===== src/rtl/mem_stage_hs.sv =====
// Memory stage: branch resolution, store-data forwarding, req/ack data-memory
// access with bounded timeout, and the MEM/WB register.
module mem_stage_hs #(
    parameter int DATA_WIDTH = 16,
    parameter int ADDR_WIDTH = 8,
    parameter int IMM_WIDTH  = 9,
    parameter int REG_WIDTH  = 4,
    parameter int TIMEOUT    = 15
) (
    input  logic                  clk,
    input  logic                  rst,
    input  logic                  valid_i,
    input  logic [ADDR_WIDTH-1:0] pc_i,
    input  logic [DATA_WIDTH-1:0] alu_out_i,
    input  logic [DATA_WIDTH-1:0] write_data_i,
    input  logic [IMM_WIDTH-1:0]  imm_i,
    input  logic [REG_WIDTH-1:0]  write_reg_i,
    input  logic                  reg_write_i,
    input  logic                  branch_i,
    input  logic                  mem_read_i,
    input  logic                  mem_write_i,
    input  logic                  mov_i,
    input  logic                  fwd_sel_i,
    input  logic [DATA_WIDTH-1:0] result_w_i,
    input  logic                  stall_wb_i,
    input  logic                  dm_ack_i,
    input  logic [DATA_WIDTH-1:0] dm_rdata_i,
    output logic                  dm_req_o,
    output logic                  dm_we_o,
    output logic [ADDR_WIDTH-1:0] dm_addr_o,
    output logic [DATA_WIDTH-1:0] dm_wdata_o,
    output logic                  branch_taken_o,
    output logic [ADDR_WIDTH-1:0] branch_addr_o,
    output logic                  stall_mem_o,
    output logic                  dm_err_o,
    output logic                  wb_valid_o,
    output logic                  wb_reg_write_o,
    output logic [DATA_WIDTH-1:0] wb_result_o,
    output logic [REG_WIDTH-1:0]  wb_reg_o
);

    typedef enum logic [1:0] {
        ST_IDLE   = 2'd0,
        ST_ACCESS = 2'd1,
        ST_DONE   = 2'd2
    } state_t;

    localparam int CNT_W = (TIMEOUT < 2) ? 1 : $clog2(TIMEOUT);
    localparam logic [CNT_W-1:0] CNT_LAST = CNT_W'(TIMEOUT - 1);

    state_t                state_q, state_d;
    logic [CNT_W-1:0]      cnt_q, cnt_d;
    logic [ADDR_WIDTH-1:0] addr_q, addr_d;
    logic [DATA_WIDTH-1:0] wdata_q, wdata_d;
    logic                  we_q, we_d;
    logic                  rd_q, rd_d;
    logic                  rw_q, rw_d;
    logic [REG_WIDTH-1:0]  reg_q, reg_d;
    logic [DATA_WIDTH-1:0] res_q, res_d;
    logic [DATA_WIDTH-1:0] cap_res_q, cap_res_d;
    logic                  cap_rw_q, cap_rw_d;
    logic                  err_q, err_d;
    logic                  wb_valid_q, wb_valid_d;
    logic                  wb_rw_q, wb_rw_d;
    logic [DATA_WIDTH-1:0] wb_res_q, wb_res_d;
    logic [REG_WIDTH-1:0]  wb_reg_q, wb_reg_d;

    logic [DATA_WIDTH-1:0] op_s;
    logic [DATA_WIDTH-1:0] imm_data_s;
    logic [ADDR_WIDTH-1:0] imm_addr_s;
    logic [DATA_WIDTH-1:0] alu_res_s;
    logic                  mem_op_s;
    logic                  timeout_s;
    logic [DATA_WIDTH-1:0] fin_res_s;
    logic                  fin_rw_s;
    logic                  stall_s;

    assign op_s       = fwd_sel_i ? result_w_i : write_data_i;
    assign imm_data_s = DATA_WIDTH'($signed(imm_i));
    assign imm_addr_s = ADDR_WIDTH'($signed(imm_i));
    assign alu_res_s  = mov_i ? imm_data_s : alu_out_i;
    assign mem_op_s   = valid_i & (mem_read_i | mem_write_i);
    // Ack in the final counted cycle wins over the timeout.
    assign timeout_s  = (state_q == ST_ACCESS) & ~dm_ack_i & (cnt_q == CNT_LAST);
    assign fin_res_s  = timeout_s ? {DATA_WIDTH{1'b0}} : (rd_q ? dm_rdata_i : res_q);
    assign fin_rw_s   = timeout_s ? 1'b0 : rw_q;

    // Next-state, MEM/WB load and stall decision.
    always_comb begin
        state_d    = state_q;
        cnt_d      = cnt_q;
        addr_d     = addr_q;
        wdata_d    = wdata_q;
        we_d       = we_q;
        rd_d       = rd_q;
        rw_d       = rw_q;
        reg_d      = reg_q;
        res_d      = res_q;
        cap_res_d  = cap_res_q;
        cap_rw_d   = cap_rw_q;
        err_d      = err_q;
        wb_valid_d = wb_valid_q;
        wb_rw_d    = wb_rw_q;
        wb_res_d   = wb_res_q;
        wb_reg_d   = wb_reg_q;
        stall_s    = stall_wb_i;
        case (state_q)
            ST_IDLE: begin
                if (mem_op_s) begin
                    addr_d  = imm_addr_s;
                    wdata_d = op_s;
                    we_d    = mem_write_i;
                    rd_d    = mem_read_i;
                    rw_d    = reg_write_i;
                    reg_d   = write_reg_i;
                    res_d   = alu_res_s;
                    cnt_d   = {CNT_W{1'b0}};
                    state_d = ST_ACCESS;
                    stall_s = 1'b1;
                    if (!stall_wb_i) begin
                        wb_valid_d = 1'b0;
                        wb_rw_d    = 1'b0;
                    end else begin
                        wb_valid_d = wb_valid_q;
                    end
                end else if (!stall_wb_i) begin
                    wb_valid_d = valid_i;
                    wb_rw_d    = valid_i & reg_write_i;
                    wb_res_d   = alu_res_s;
                    wb_reg_d   = write_reg_i;
                end else begin
                    state_d = ST_IDLE;
                end
            end
            ST_ACCESS: begin
                if (dm_ack_i || timeout_s) begin
                    err_d = err_q | timeout_s;
                    if (!stall_wb_i) begin
                        wb_valid_d = 1'b1;
                        wb_rw_d    = fin_rw_s;
                        wb_res_d   = fin_res_s;
                        wb_reg_d   = reg_q;
                        state_d    = ST_IDLE;
                    end else begin
                        cap_res_d = fin_res_s;
                        cap_rw_d  = fin_rw_s;
                        state_d   = ST_DONE;
                    end
                end else begin
                    cnt_d   = cnt_q + {{(CNT_W-1){1'b0}}, 1'b1};
                    stall_s = 1'b1;
                    if (!stall_wb_i) begin
                        wb_valid_d = 1'b0;
                        wb_rw_d    = 1'b0;
                    end else begin
                        wb_valid_d = wb_valid_q;
                    end
                end
            end
            ST_DONE: begin
                stall_s = 1'b1;
                if (!stall_wb_i) begin
                    wb_valid_d = 1'b1;
                    wb_rw_d    = cap_rw_q;
                    wb_res_d   = cap_res_q;
                    wb_reg_d   = reg_q;
                    state_d    = ST_IDLE;
                end else begin
                    state_d = ST_DONE;
                end
            end
            default: begin
                state_d = ST_IDLE;
            end
        endcase
    end

    // State and MEM/WB registers.
    always_ff @(posedge clk) begin
        if (rst) begin
            state_q    <= ST_IDLE;
            cnt_q      <= {CNT_W{1'b0}};
            addr_q     <= {ADDR_WIDTH{1'b0}};
            wdata_q    <= {DATA_WIDTH{1'b0}};
            we_q       <= 1'b0;
            rd_q       <= 1'b0;
            rw_q       <= 1'b0;
            reg_q      <= {REG_WIDTH{1'b0}};
            res_q      <= {DATA_WIDTH{1'b0}};
            cap_res_q  <= {DATA_WIDTH{1'b0}};
            cap_rw_q   <= 1'b0;
            err_q      <= 1'b0;
            wb_valid_q <= 1'b0;
            wb_rw_q    <= 1'b0;
            wb_res_q   <= {DATA_WIDTH{1'b0}};
            wb_reg_q   <= {REG_WIDTH{1'b0}};
        end else begin
            state_q    <= state_d;
            cnt_q      <= cnt_d;
            addr_q     <= addr_d;
            wdata_q    <= wdata_d;
            we_q       <= we_d;
            rd_q       <= rd_d;
            rw_q       <= rw_d;
            reg_q      <= reg_d;
            res_q      <= res_d;
            cap_res_q  <= cap_res_d;
            cap_rw_q   <= cap_rw_d;
            err_q      <= err_d;
            wb_valid_q <= wb_valid_d;
            wb_rw_q    <= wb_rw_d;
            wb_res_q   <= wb_res_d;
            wb_reg_q   <= wb_reg_d;
        end
    end

    assign dm_req_o       = (state_q == ST_ACCESS);
    assign dm_we_o        = we_q & (state_q == ST_ACCESS);
    assign dm_addr_o      = addr_q;
    assign dm_wdata_o     = wdata_q;
    assign dm_err_o       = err_q;
    assign stall_mem_o    = stall_s;
    assign branch_taken_o = ~rst & (state_q == ST_IDLE) & valid_i & branch_i
                            & (op_s == {DATA_WIDTH{1'b0}});
    assign branch_addr_o  = pc_i + imm_addr_s;
    assign wb_valid_o     = wb_valid_q;
    assign wb_reg_write_o = wb_rw_q;
    assign wb_result_o    = wb_res_q;
    assign wb_reg_o       = wb_reg_q;

endmodule


===== config.mk =====
export PLATFORM = ihp-sg13g2
export DESIGN_NAME = mem_stage_hs
export DESIGN_NICKNAME = d
export VERILOG_FILES = /design/src/rtl/mem_stage_hs.sv
export SDC_FILE = /design/constraint.sdc
export NUM_CORES = 1
export LEC_CHECK = 0
export BUFFER_PORTS_ARGS = -buffer_cell sg13g2_buf_4
export CAP_MARGIN = 40
export CELL_PAD_IN_SITES_DETAIL_PLACEMENT = 1
export CELL_PAD_IN_SITES_GLOBAL_PLACEMENT = 1
export CORE_MARGIN = 25
export CORE_UTILIZATION = 43
export CTS_BUF_LIST = sg13g2_buf_16
export DETAILED_ROUTE_END_ITERATION = 6
export HOLD_SLACK_MARGIN = 0.03
export PLACE_DENSITY = 0.88
export SLEW_MARGIN = 10
export SYNTH_ARGS = -nofsm -noshare
export SYNTH_HDL_FRONTEND = slang
export SYNTH_SLANG_ARGS = --single-unit
export TNS_END_PERCENT = 50

===== constraint.sdc =====
create_clock -name clk -period 1.48 [get_ports clk]
set_clock_uncertainty 0.1 [all_clocks]
set_input_delay 0.074 -clock clk [delete_from_list [all_inputs] [get_ports clk]]
set_output_delay 0.074 -clock clk [all_outputs]
set_load 0.02 [all_outputs]

==> impl_metrics.py, run 1 <==
metrics = {
    "routing": {
        "num_vias": 5533,
        "ant_nets": 0,
        "viasPerCell": 5.91,
        "wire_per_inst_um": 32.5,
        "routed_wl_mm": 30.4,
        "drt_first_pass_iters": 4,
        "drtIter0Drc": 337,
        "drc": 0,
    },
    "outcome": {
        "status": "complete, but fails checks",
        "violations": "max-fanout violations",
    },
    "min_path": {
        "hold_path.class": "input port to flip-flop",
        "holdPathEnd": "dm_wdata_o[7]",
        "min_from": "write_data_i[7]",
        "holdPathStages": 4,
    },
    "logic_synthesis": {
        "synth.avg_cell_area_um2": 16.4,
        "ys.flop_type": "dfrbpq_1",
        "synth_seq_area_share": 0.441,
        "syn_inst": 630,
        "synth_area_um2": 10300,
        "synthXorXnorAreaFrac": 0.0239,
        "synth-compound-area-share": 0.0804,
        "synth_cell_type_count": 31,
        "synth_comb_area_leader": "simple AND/OR/NAND/NOR gates",
        "ys_warn_count": 1,
        "synth_simple_gate_area_share": 0.263,
        "synth.area.mux_share": 0.123,
        "synth-seq-cells": 93,
    },
    "global_routing": {
        "antenna_found_initial": 0,
        "first_global_vias": 5896,
        "track_usage": 0.0957,
        "overflow": 0,
        "grt_pass1_wl_mm": 45.2,
        "grt_max_degree": 17,
    },
    "final_layout": {
        "area_growth_pct": 38.3,
        "fin_nets": 1032,
        "layout-drive-gt1-share": 0.264,
        "insertedDiodeCount": 0,
        "nFillCells": 1543,
    },
    "sta": {
        "fmax_mhz": 692,
        "relSlewSlack": 0.881,
        "finalHoldWorstSlack_ns": 0.0574,
        "setup_viol": 0,
        "tightest_slew_ns": 0.298,
        "rsz0062_at_grt": "yes",
        "slew_violations": 0,
        "period_share": 0.977,
        "period_minus_slack_ns": 1.45,
        "hold_viol": 0,
        "fin_ws_ns": 0.0347,
        "drv_fanout": 1,
    },
    "setup_path": {
        "end_kind": "flip-flop",
        "criticalPathCategory": "flip-flop to flip-flop",
        "rr_endpoint": "wb_result_o[6]",
        "r2r_setup_slack_ns": 0.03,
        "ff2ff_path_depth": 7,
        "cp_max_fo": 6,
        "regToRegStartpoint": "cnt_q[2]",
        "cp.required_ns": 1.47,
        "worst-endpoint-arrival_ns": 1.44,
        "start_kind": "flip-flop",
    },
    "clock_tree": {
        "clk_latency_ns": 0.22,
        "clk_path_buf_depth": 2,
        "clock-root-buffer": "buf_16",
        "h-tree-depth": 4,
        "clock-sinks": 93,
        "numCtsBuffers": 17,
        "tritoncts": "built",
        "clk_pin_slew_ns": 0.02,
    },
    "die": {
        "io_pins": 155,
        "core-area_um2": 23400,
        "taps": 0,
        "rows": 40,
        "die_w_um": 205,
        "die_h_um": 205,
        "dieArea_um2": 42100,
        "initial_utilization": 0.443,
    },
    "place": {
        "post-dp-hpwl_mm": 24.0,
        "io_buffers": 154,
        "dp_slack_ns": 0.0642,
        "gp_congestion": 0.507,
    },
    "power": {
        "vdd_drop_max_mv": 15.6,
        "leakage_nw": 572,
        "p_per_area_nw_per_um2": 516,
    },
    "flow_run": {
        "drv_cap": 0,
    },
}
==> kinds of logic after synthesis <==
kind of cell | count (synthesis)
flops | 93
xor+xnor | 17
other cells | 1
compound gates | 85
mux | 70
simple gates | 299
buf+inv | 65
==> synthesized netlist by cell type, types with 5 or more instances <==
library cell / number / area, um2
a21oi_1: 29 / 263
a22oi_1: 32 / 347
and3_1: 7 / 88.9
buf_1: 20 / 145
buf_2: 17 / 154
buf_4: 9 / 131
dfrbpq_1: 93 / 4560
inv_1: 12 / 65.3
mux2_1: 70 / 1270
nand2_1: 53 / 385
nand2b_1: 19 / 172
nand3_1: 7 / 63.5
nor2_1: 94 / 682
nor2_2: 32 / 348
nor3_1: 43 / 390
nor3_2: 21 / 343
nor4_1: 10 / 109
o21ai_1: 23 / 209
or2_1: 5 / 45.4
xnor2_1: 11 / 160
xor2_1: 6 / 87.1
==> worst max path at each step <==
stage	from	end	slack, ns	cells past startpoint
global placement	state_q[1]	wb_reg_o[2]	0.17	8
floorplan	cnt_q[0]	wb_result_o[10]	0.32	8
CTS	state_q[0]	branch_taken_o	0.004	6
finish	cnt_q[2]	wb_result_o[6]	0.03	7
global route	state_q[0]	branch_taken_o	-0.03	6
detailed placement	state_q[0]	dm_wdata_o[10]	0.06	6
==> power breakdown <==
part	switching [mW]	internal, mW
Clock	0.787	1.66
Combinational	0.645	0.603
Sequential	0.0763	3.61
Total	1.51	5.88
==> critical path, stage by stage, from the launching register on <==
cell and delay (ns):
dfrbpq_1 0.23, nand2_1 0.11, o21ai_1 0.13, a22oi_1 0.13, nor2_2 0.18, buf_1 0.19, and3_1 0.19, nor3_2 0.05
==> registers in the layout, indices dropped and copies added, names as in the netlist, 4 cells and up <==
signal	cells
dm_wdata_o	16
dm_addr_o	8
wb_result_o	16
reg_q	4
cnt_q	4
wb_reg_o	4
res_q	16
cap_res_q	16
==> what timing repair did <==
item	4_1_cts	5_1_grt
setup buffers	2	0
resized for setup	1	12
endpoints found under the hold margin	22	0
pin swaps	1	2
setup endpoints to repair	1	58
hold buffers	19	0
==> layout by cell type, fill, tap and decap left out, types with 6 or more instances in the layout <==
| cell type | Yosys | routed |
|---|---|---|
| a21oi_1 | 29 | 29 |
| a22oi_1 | 32 | 32 |
| and3_1 | 7 | 7 |
| buf_1 | 20 | 59 |
| buf_16 | 3 | 17 |
| buf_2 | 17 | 13 |
| buf_4 | 9 | 156 |
| dfrbpq_1 | 93 | 91 |
| dlygate4sd3_1 | 0 | 19 |
| inv_1 | 12 | 15 |
| mux2_1 | 70 | 70 |
| nand2_1 | 53 | 53 |
| nand2b_1 | 19 | 19 |
| nand3_1 | 7 | 7 |
| nor2_1 | 94 | 94 |
| nor2_2 | 32 | 32 |
| nor3_1 | 43 | 42 |
| nor3_2 | 21 | 22 |
| nor4_1 | 10 | 9 |
| o21ai_1 | 23 | 23 |
| tiehi | 1 | 93 |
| xnor2_1 | 11 | 11 |
| xor2_1 | 6 | 6 |
==> area by class of cell <==
| class | count | area, um2 | share of cell area |
|---|---|---|---|
| flip-flops and latches | 93 | 4560 | 0.319 |
| repair buffers | 247 | 3120 | 0.218 |
| clock buffers | 17 | 771 | 0.0539 |
| inverters | 13 | 76.2 | 0.00533 |
| clock inverters | 3 | 16.3 | 0.00114 |
| tie cells | 93 | 675 | 0.0472 |
| multi-input cells | 471 | 5090 | 0.356 |
==> through the flow <==
| stage | power, mW | utilization | cell area [um2] | setup TNS [ns] | cells |
|---|---|---|---|---|---|
| after CTS | 7.39 | 0.610 | 14300 | 0 | 937 |
| after floorplan | 4.39 | - | 11000 | 0 | 722 |
| after detailed placement | 4.89 | 0.563 | 13100 | 0 | 896 |
| after global routing | 7.61 | 0.612 | 14300 | -0.0536 | 937 |
| final | 7.39 | 0.612 | 14300 | 0 | 937 |
| after global placement | 4.84 | 0.563 | 13100 | 0 | 896 |
==> layer usage <==
layer   track usage  vias to the layer above  wire length [um]
Metal5            0                        -                55
Metal4      0.00167                        4              1020
Metal2        0.267                     2637             18000
Metal1            -                     2747                 -
Metal3        0.130                      145             11400
No activity file was read; power rests on OpenSTA's default activity.
==> run 2: changes to the inputs <==
Settings changed: SETUP_SLACK_MARGIN set to 0.3.
==> impl_metrics.py, run 2 (synthesized netlist as in run 1, its figures left out) <==
metrics = {
    "routing": {
        "drc": 0,
        "ant_nets": 0,
        "routed_wl_mm": 40.6,
        "drt_first_pass_iters": 5,
        "wire_per_inst_um": 40.9,
        "drtIter0Drc": 731,
        "num_vias": 6684,
        "viasPerCell": 6.73,
    },
    "final_layout": {
        "area_growth_pct": 50.5,
        "insertedDiodeCount": 0,
        "layout-drive-gt1-share": 0.335,
        "fin_nets": 1088,
        "utilization": 0.666,
        "layout_common_cells": "159 x buf_4, 93 x tiehi, 87 x dfrbpq_1",
        "layout_commonest_cell": "buf_4",
    },
    "sta": {
        "fmax_mhz": 724,
        "tns_ns": 0,
        "relSlewSlack": 0.898,
        "slew_violations": 0,
        "period_minus_slack_ns": 1.38,
        "period_share": 0.934,
        "rsz0062_at_grt": "yes",
        "setup_viol": 0,
        "drv_fanout": 1,
        "hold_viol": 0,
        "tightest_slew_ns": 0.255,
    },
    "setup_path": {
        "cp_max_fo": 6,
        "r2r_setup_slack_ns": 0.1,
        "end_kind": "flip-flop",
        "worst-endpoint-arrival_ns": 1.37,
        "path_buf_inv": 4,
        "start_kind": "flip-flop",
        "critPathTopFamily": "buffers and inverters",
        "crit_slowest_cell": "dfrbpq_2",
        "cpPeakStageDelay_ns": 0.19,
        "cp.required_ns": 1.47,
        "crit_chain": "nand2b_2, o21ai_1, buf_2, buf_1, nand3_1, buf_4, buf_8, a22oi_1, nor2_1",
        "criticalPathCategory": "flip-flop to flip-flop",
    },
    "clock_tree": {
        "clock-sinks": 93,
        "clk_pin_slew_ns": 0.03,
        "clock-root-buffer": "buf_16",
        "clk_path_buf_depth": 2,
        "h-tree-depth": 4,
        "numCtsBuffers": 17,
        "clk_latency_ns": 0.23,
        "tritoncts": "built",
    },
    "global_routing": {
        "grt_pass1_wl_mm": 50.7,
        "grt_max_degree": 17,
        "grt-busiest-layer": "Metal2",
        "metal2_usage": 0.305,
        "grt_use_metal3": 0.140,
        "overflow": 0,
        "grtUsagemetal4": 0.0117,
        "first_global_vias": 6300,
        "track_usage": 0.109,
        "antenna_found_initial": 0,
    },
    "power": {
        "leakage_nw": 507,
        "p_per_area_nw_per_um2": 498,
        "net-switching-power_mw": 1.73,
        "vdd_drop_max_mv": 6.68,
        "pwr-share-comb": 0.198,
        "p_clk_frac": 0.325,
        "sw_frac_of_total": 0.224,
        "intPower_mw": 6.02,
        "seqPwrFrac": 0.477,
    },
    "place": {
        "gp_congestion": 0.507,
        "io_buffers": 154,
        "post-dp-hpwl_mm": 24.0,
    },
    "die": {
        "die_h_um": 205,
        "dieArea_um2": 42100,
        "initial_utilization": 0.443,
        "taps": 0,
        "core-area_um2": 23400,
        "rows": 40,
        "die_w_um": 205,
        "io_pins": 155,
    },
    "outcome": {
        "status": "complete, but fails checks",
        "violations": "max-fanout violations",
    },
    "min_path": {
        "hold_path.class": "input port to flip-flop",
    },
    "flow_run": {
        "drv_cap": 0,
    },
}
run 2: area by class of cell:
class / count / area [um2]
fill: 1482 / 7800
multi-input combinational: 471 / 5280
sequential: 93 / 4570
timing repair buffer: 303 / 4180
clock buffer: 17 / 771
tie: 93 / 675
inverter: 13 / 78.0
clock inverter: 3 / 16.3
run 2: worst paths after layout:
kind               from              to  cells past startpoint
max            cnt_q[0]   cap_res_q[11]                      9
min          stall_wb_i  wb_reg_write_o                      4
min reg2reg    dm_err_o        dm_err_o                      2
max reg2reg    cnt_q[0]   cap_res_q[11]                      9
run 2: what timing repair did:
action,4_1_cts,5_1_grt
setup buffers,24,34
pin swaps,21,41
gates resized for setup,55,95
hold endpoints to repair,22,0
hold buffers,19,0
endpoints found under the setup margin,94,98
run 2: stage by stage:
step	worst slack (ns)	area [um2]	total power, mW	hold WS (ns)	cells
2_1_floorplan	0.324	11000	4.39	0.0798	722
3_3_place_gp	0.175	13100	4.84	0.150	896
3_5_place_dp	0.0642	13100	4.89	0.154	896
4_1_cts	0.165	14700	7.45	0.0307	959
5_1_grt	0.00499	15600	7.96	0.0336	993
6_report	0.0983	15600	7.75	0.0565	993
run 2: worst register-to-register path: cells and delay by family (launching register included):
kind	cells	stage delay [ns]
AO/OA/AOI/OAI	2	0.28
flip-flops	1	0.19
AND/OR/NAND/NOR	3	0.27
buffers and inverters	4	0.40
run 2: metal layers:
metal,vias up,wire (um)
Metal4,5,3910
Metal1,2858,-
Metal5,-,41
Metal3,425,14900
Metal2,3396,21800
run 2: power groups by stage:
stage	logic, mW	clock network [mW]	registers [mW]
after floorplan	0.653	0	3.74
after global placement	1.13	0	3.71
after detailed placement	1.18	0	3.71
after CTS	1.30	2.47	3.68
after global routing	1.62	2.63	3.71
final	1.53	2.52	3.70
==> run 3: changes to the inputs <==
Settings changed: CTS_BUF_LIST sg13g2_buf_16 to not set.
==> impl_metrics.py, run 3 (synthesized netlist as in run 1, its figures left out) <==
metrics = {
    "final_layout": {
        "layout-drive-gt1-share": 0.403,
        "fin_cells": 1040,
        "area_growth_pct": 65.6,
        "insertedDiodeCount": 0,
        "fin_nets": 1135,
        "layout_common_cells": "153 x buf_4, 93 x tiehi, 88 x dfrbpq_1",
        "layout_commonest_cell": "buf_4",
    },
    "die": {
        "dieArea_um2": 42100,
        "die_h_um": 205,
        "rows": 40,
        "core-area_um2": 23400,
        "die_w_um": 205,
        "initial_utilization": 0.443,
        "taps": 0,
        "io_pins": 155,
    },
    "power": {
        "net-switching-power_mw": 1.91,
        "p_per_area_nw_per_um2": 472,
        "pwr-share-comb": 0.228,
        "power_mw": 8.08,
        "seqPwrFrac": 0.459,
        "intPower_mw": 6.16,
        "vdd_drop_max_mv": 19.6,
        "leakage_nw": 439,
        "sw_frac_of_total": 0.237,
        "p_clk_frac": 0.313,
    },
    "global_routing": {
        "antenna_found_initial": 0,
        "grt_pass1_wl_mm": 55.4,
        "first_global_vias": 6646,
        "grt_max_degree": 17,
        "overflow": 0,
        "track_usage": 0.121,
    },
    "clock_tree": {
        "numCtsBuffers": 17,
        "tritoncts": "built",
        "clk_latency_ns": 0.31,
        "clock-sinks": 93,
        "h-tree-depth": 4,
        "clk_path_buf_depth": 2,
        "clk_pin_slew_ns": 0.03,
        "clock-root-buffer": "buf_8",
    },
    "min_path": {
        "hold_path.class": "input port to flip-flop",
    },
    "place": {
        "dp_slack_ns": 0.0642,
        "io_buffers": 154,
        "place_inst": 896,
        "gp_congestion": 0.507,
        "post-dp-hpwl_mm": 24.0,
    },
    "sta": {
        "fmax_mhz": 648,
        "fin_ws_ns": -0.0623,
        "setup_viol": 28,
        "relSlewSlack": 0.882,
        "tightest_slew_ns": 0.295,
        "drv_fanout": 1,
        "rsz0062_at_grt": "yes",
        "slew_violations": 0,
        "period_minus_slack_ns": 1.54,
        "hold_viol": 0,
        "period_share": 1.04,
    },
    "routing": {
        "wire_per_inst_um": 45.1,
        "ant_nets": 0,
        "drt_first_pass_iters": 5,
        "drtIter0Drc": 714,
        "viasPerCell": 6.90,
        "drc": 0,
        "routed_wl_mm": 46.9,
        "num_vias": 7171,
    },
    "setup_path": {
        "rr_endpoint": "cap_res_q[12]",
        "start_kind": "flip-flop",
        "ff2ff_path_depth": 8,
        "criticalPathCategory": "flip-flop to flip-flop",
        "worst-endpoint-arrival_ns": 1.62,
        "cp.required_ns": 1.56,
        "regToRegStartpoint": "cnt_q[3]",
        "cp-startpoint": "cnt_q[3]",
        "r2r_setup_slack_ns": -0.06,
        "endpoint": "cap_res_q[12]",
        "cp_max_fo": 4,
        "end_kind": "flip-flop",
    },
    "flow_run": {
        "drv_cap": 0,
    },
    "outcome": {
        "violations": "max-fanout violations, negative setup slack",
        "status": "complete, but fails checks",
    },
}
[run 3: changes by cell type in the layout (fill, tap and decap cells not counted), sizes merged]
| cell | previous run | this run |
|---|---|---|
| dlygate4sd3 | 19 | 82 |
| buf | 301 | 285 |
[run 3: worst min-delay path by stage]
stage,from,end,depth (start not counted)
after CTS,dm_ack_i,wb_reg_write_o,5
after floorplan,imm_i[0],dm_addr_o[0],2
after global routing,alu_out_i[5],res_q[5],4
after detailed placement,rst,dm_wdata_o[7],2
after global placement,write_reg_i[2],reg_q[2],3
final,alu_out_i[5],res_q[5],4
[run 3: metal layers]
metal	up-vias	wire, um	share of wire	track usage
Metal2	3677	25000	0.53	0.338
Metal1	2955	-	-	-
Metal4	17	4860	0.10	0.00994
Metal5	-	163	0.0035	0
Metal3	522	16900	0.36	0.156
[run 3: layout make-up]
cell class / count / area (um2)
sequential: 93 / 4570
timing repair buffer: 350 / 5340
fill: 1379 / 6240
inverter: 13 / 76.2
multi-input combinational: 471 / 5710
clock buffer: 17 / 749
tie: 93 / 675
clock inverter: 3 / 16.3
[run 3: power by group through the flow]
stage          logic [mW]  clock network, mW  registers, mW
4_1_cts              1.39               2.44           3.68
3_3_place_gp         1.13                  0           3.71
5_1_grt              1.92               2.62           3.71
3_5_place_dp         1.18                  0           3.71
6_report             1.84               2.53           3.71
2_1_floorplan       0.653                  0           3.74
[run 3: repair_timing]
action	CTS	global route
hold buffers	82	0
setup buffers	16	26
gates resized for setup	40	208
endpoints found under the setup margin	94	99
pin swaps	17	103
hold endpoints to repair	66	0
[run 3: stage by stage]
stage	hold WS (ns)	util	TNS [ns]	instance area [um2]
finish	0.0664	0.733	-0.820	17100
global route	0.0397	0.733	-1.74	17100
CTS	0.0320	0.665	0	15500
detailed placement	0.154	0.563	0	13100
global placement	0.150	0.563	0	13100
floorplan	0.0798	-	0	11000
[run 3: worst max-delay path: stages, from the launching register on]
cell	delay (ns)
dfrbpq_1	0.24
nand2_2	0.10
o21ai_1	0.15
buf_2	0.12
buf_2	0.09
nand3_1	0.22
buf_2	0.18
a22oi_1	0.14
nor2_1	0.08
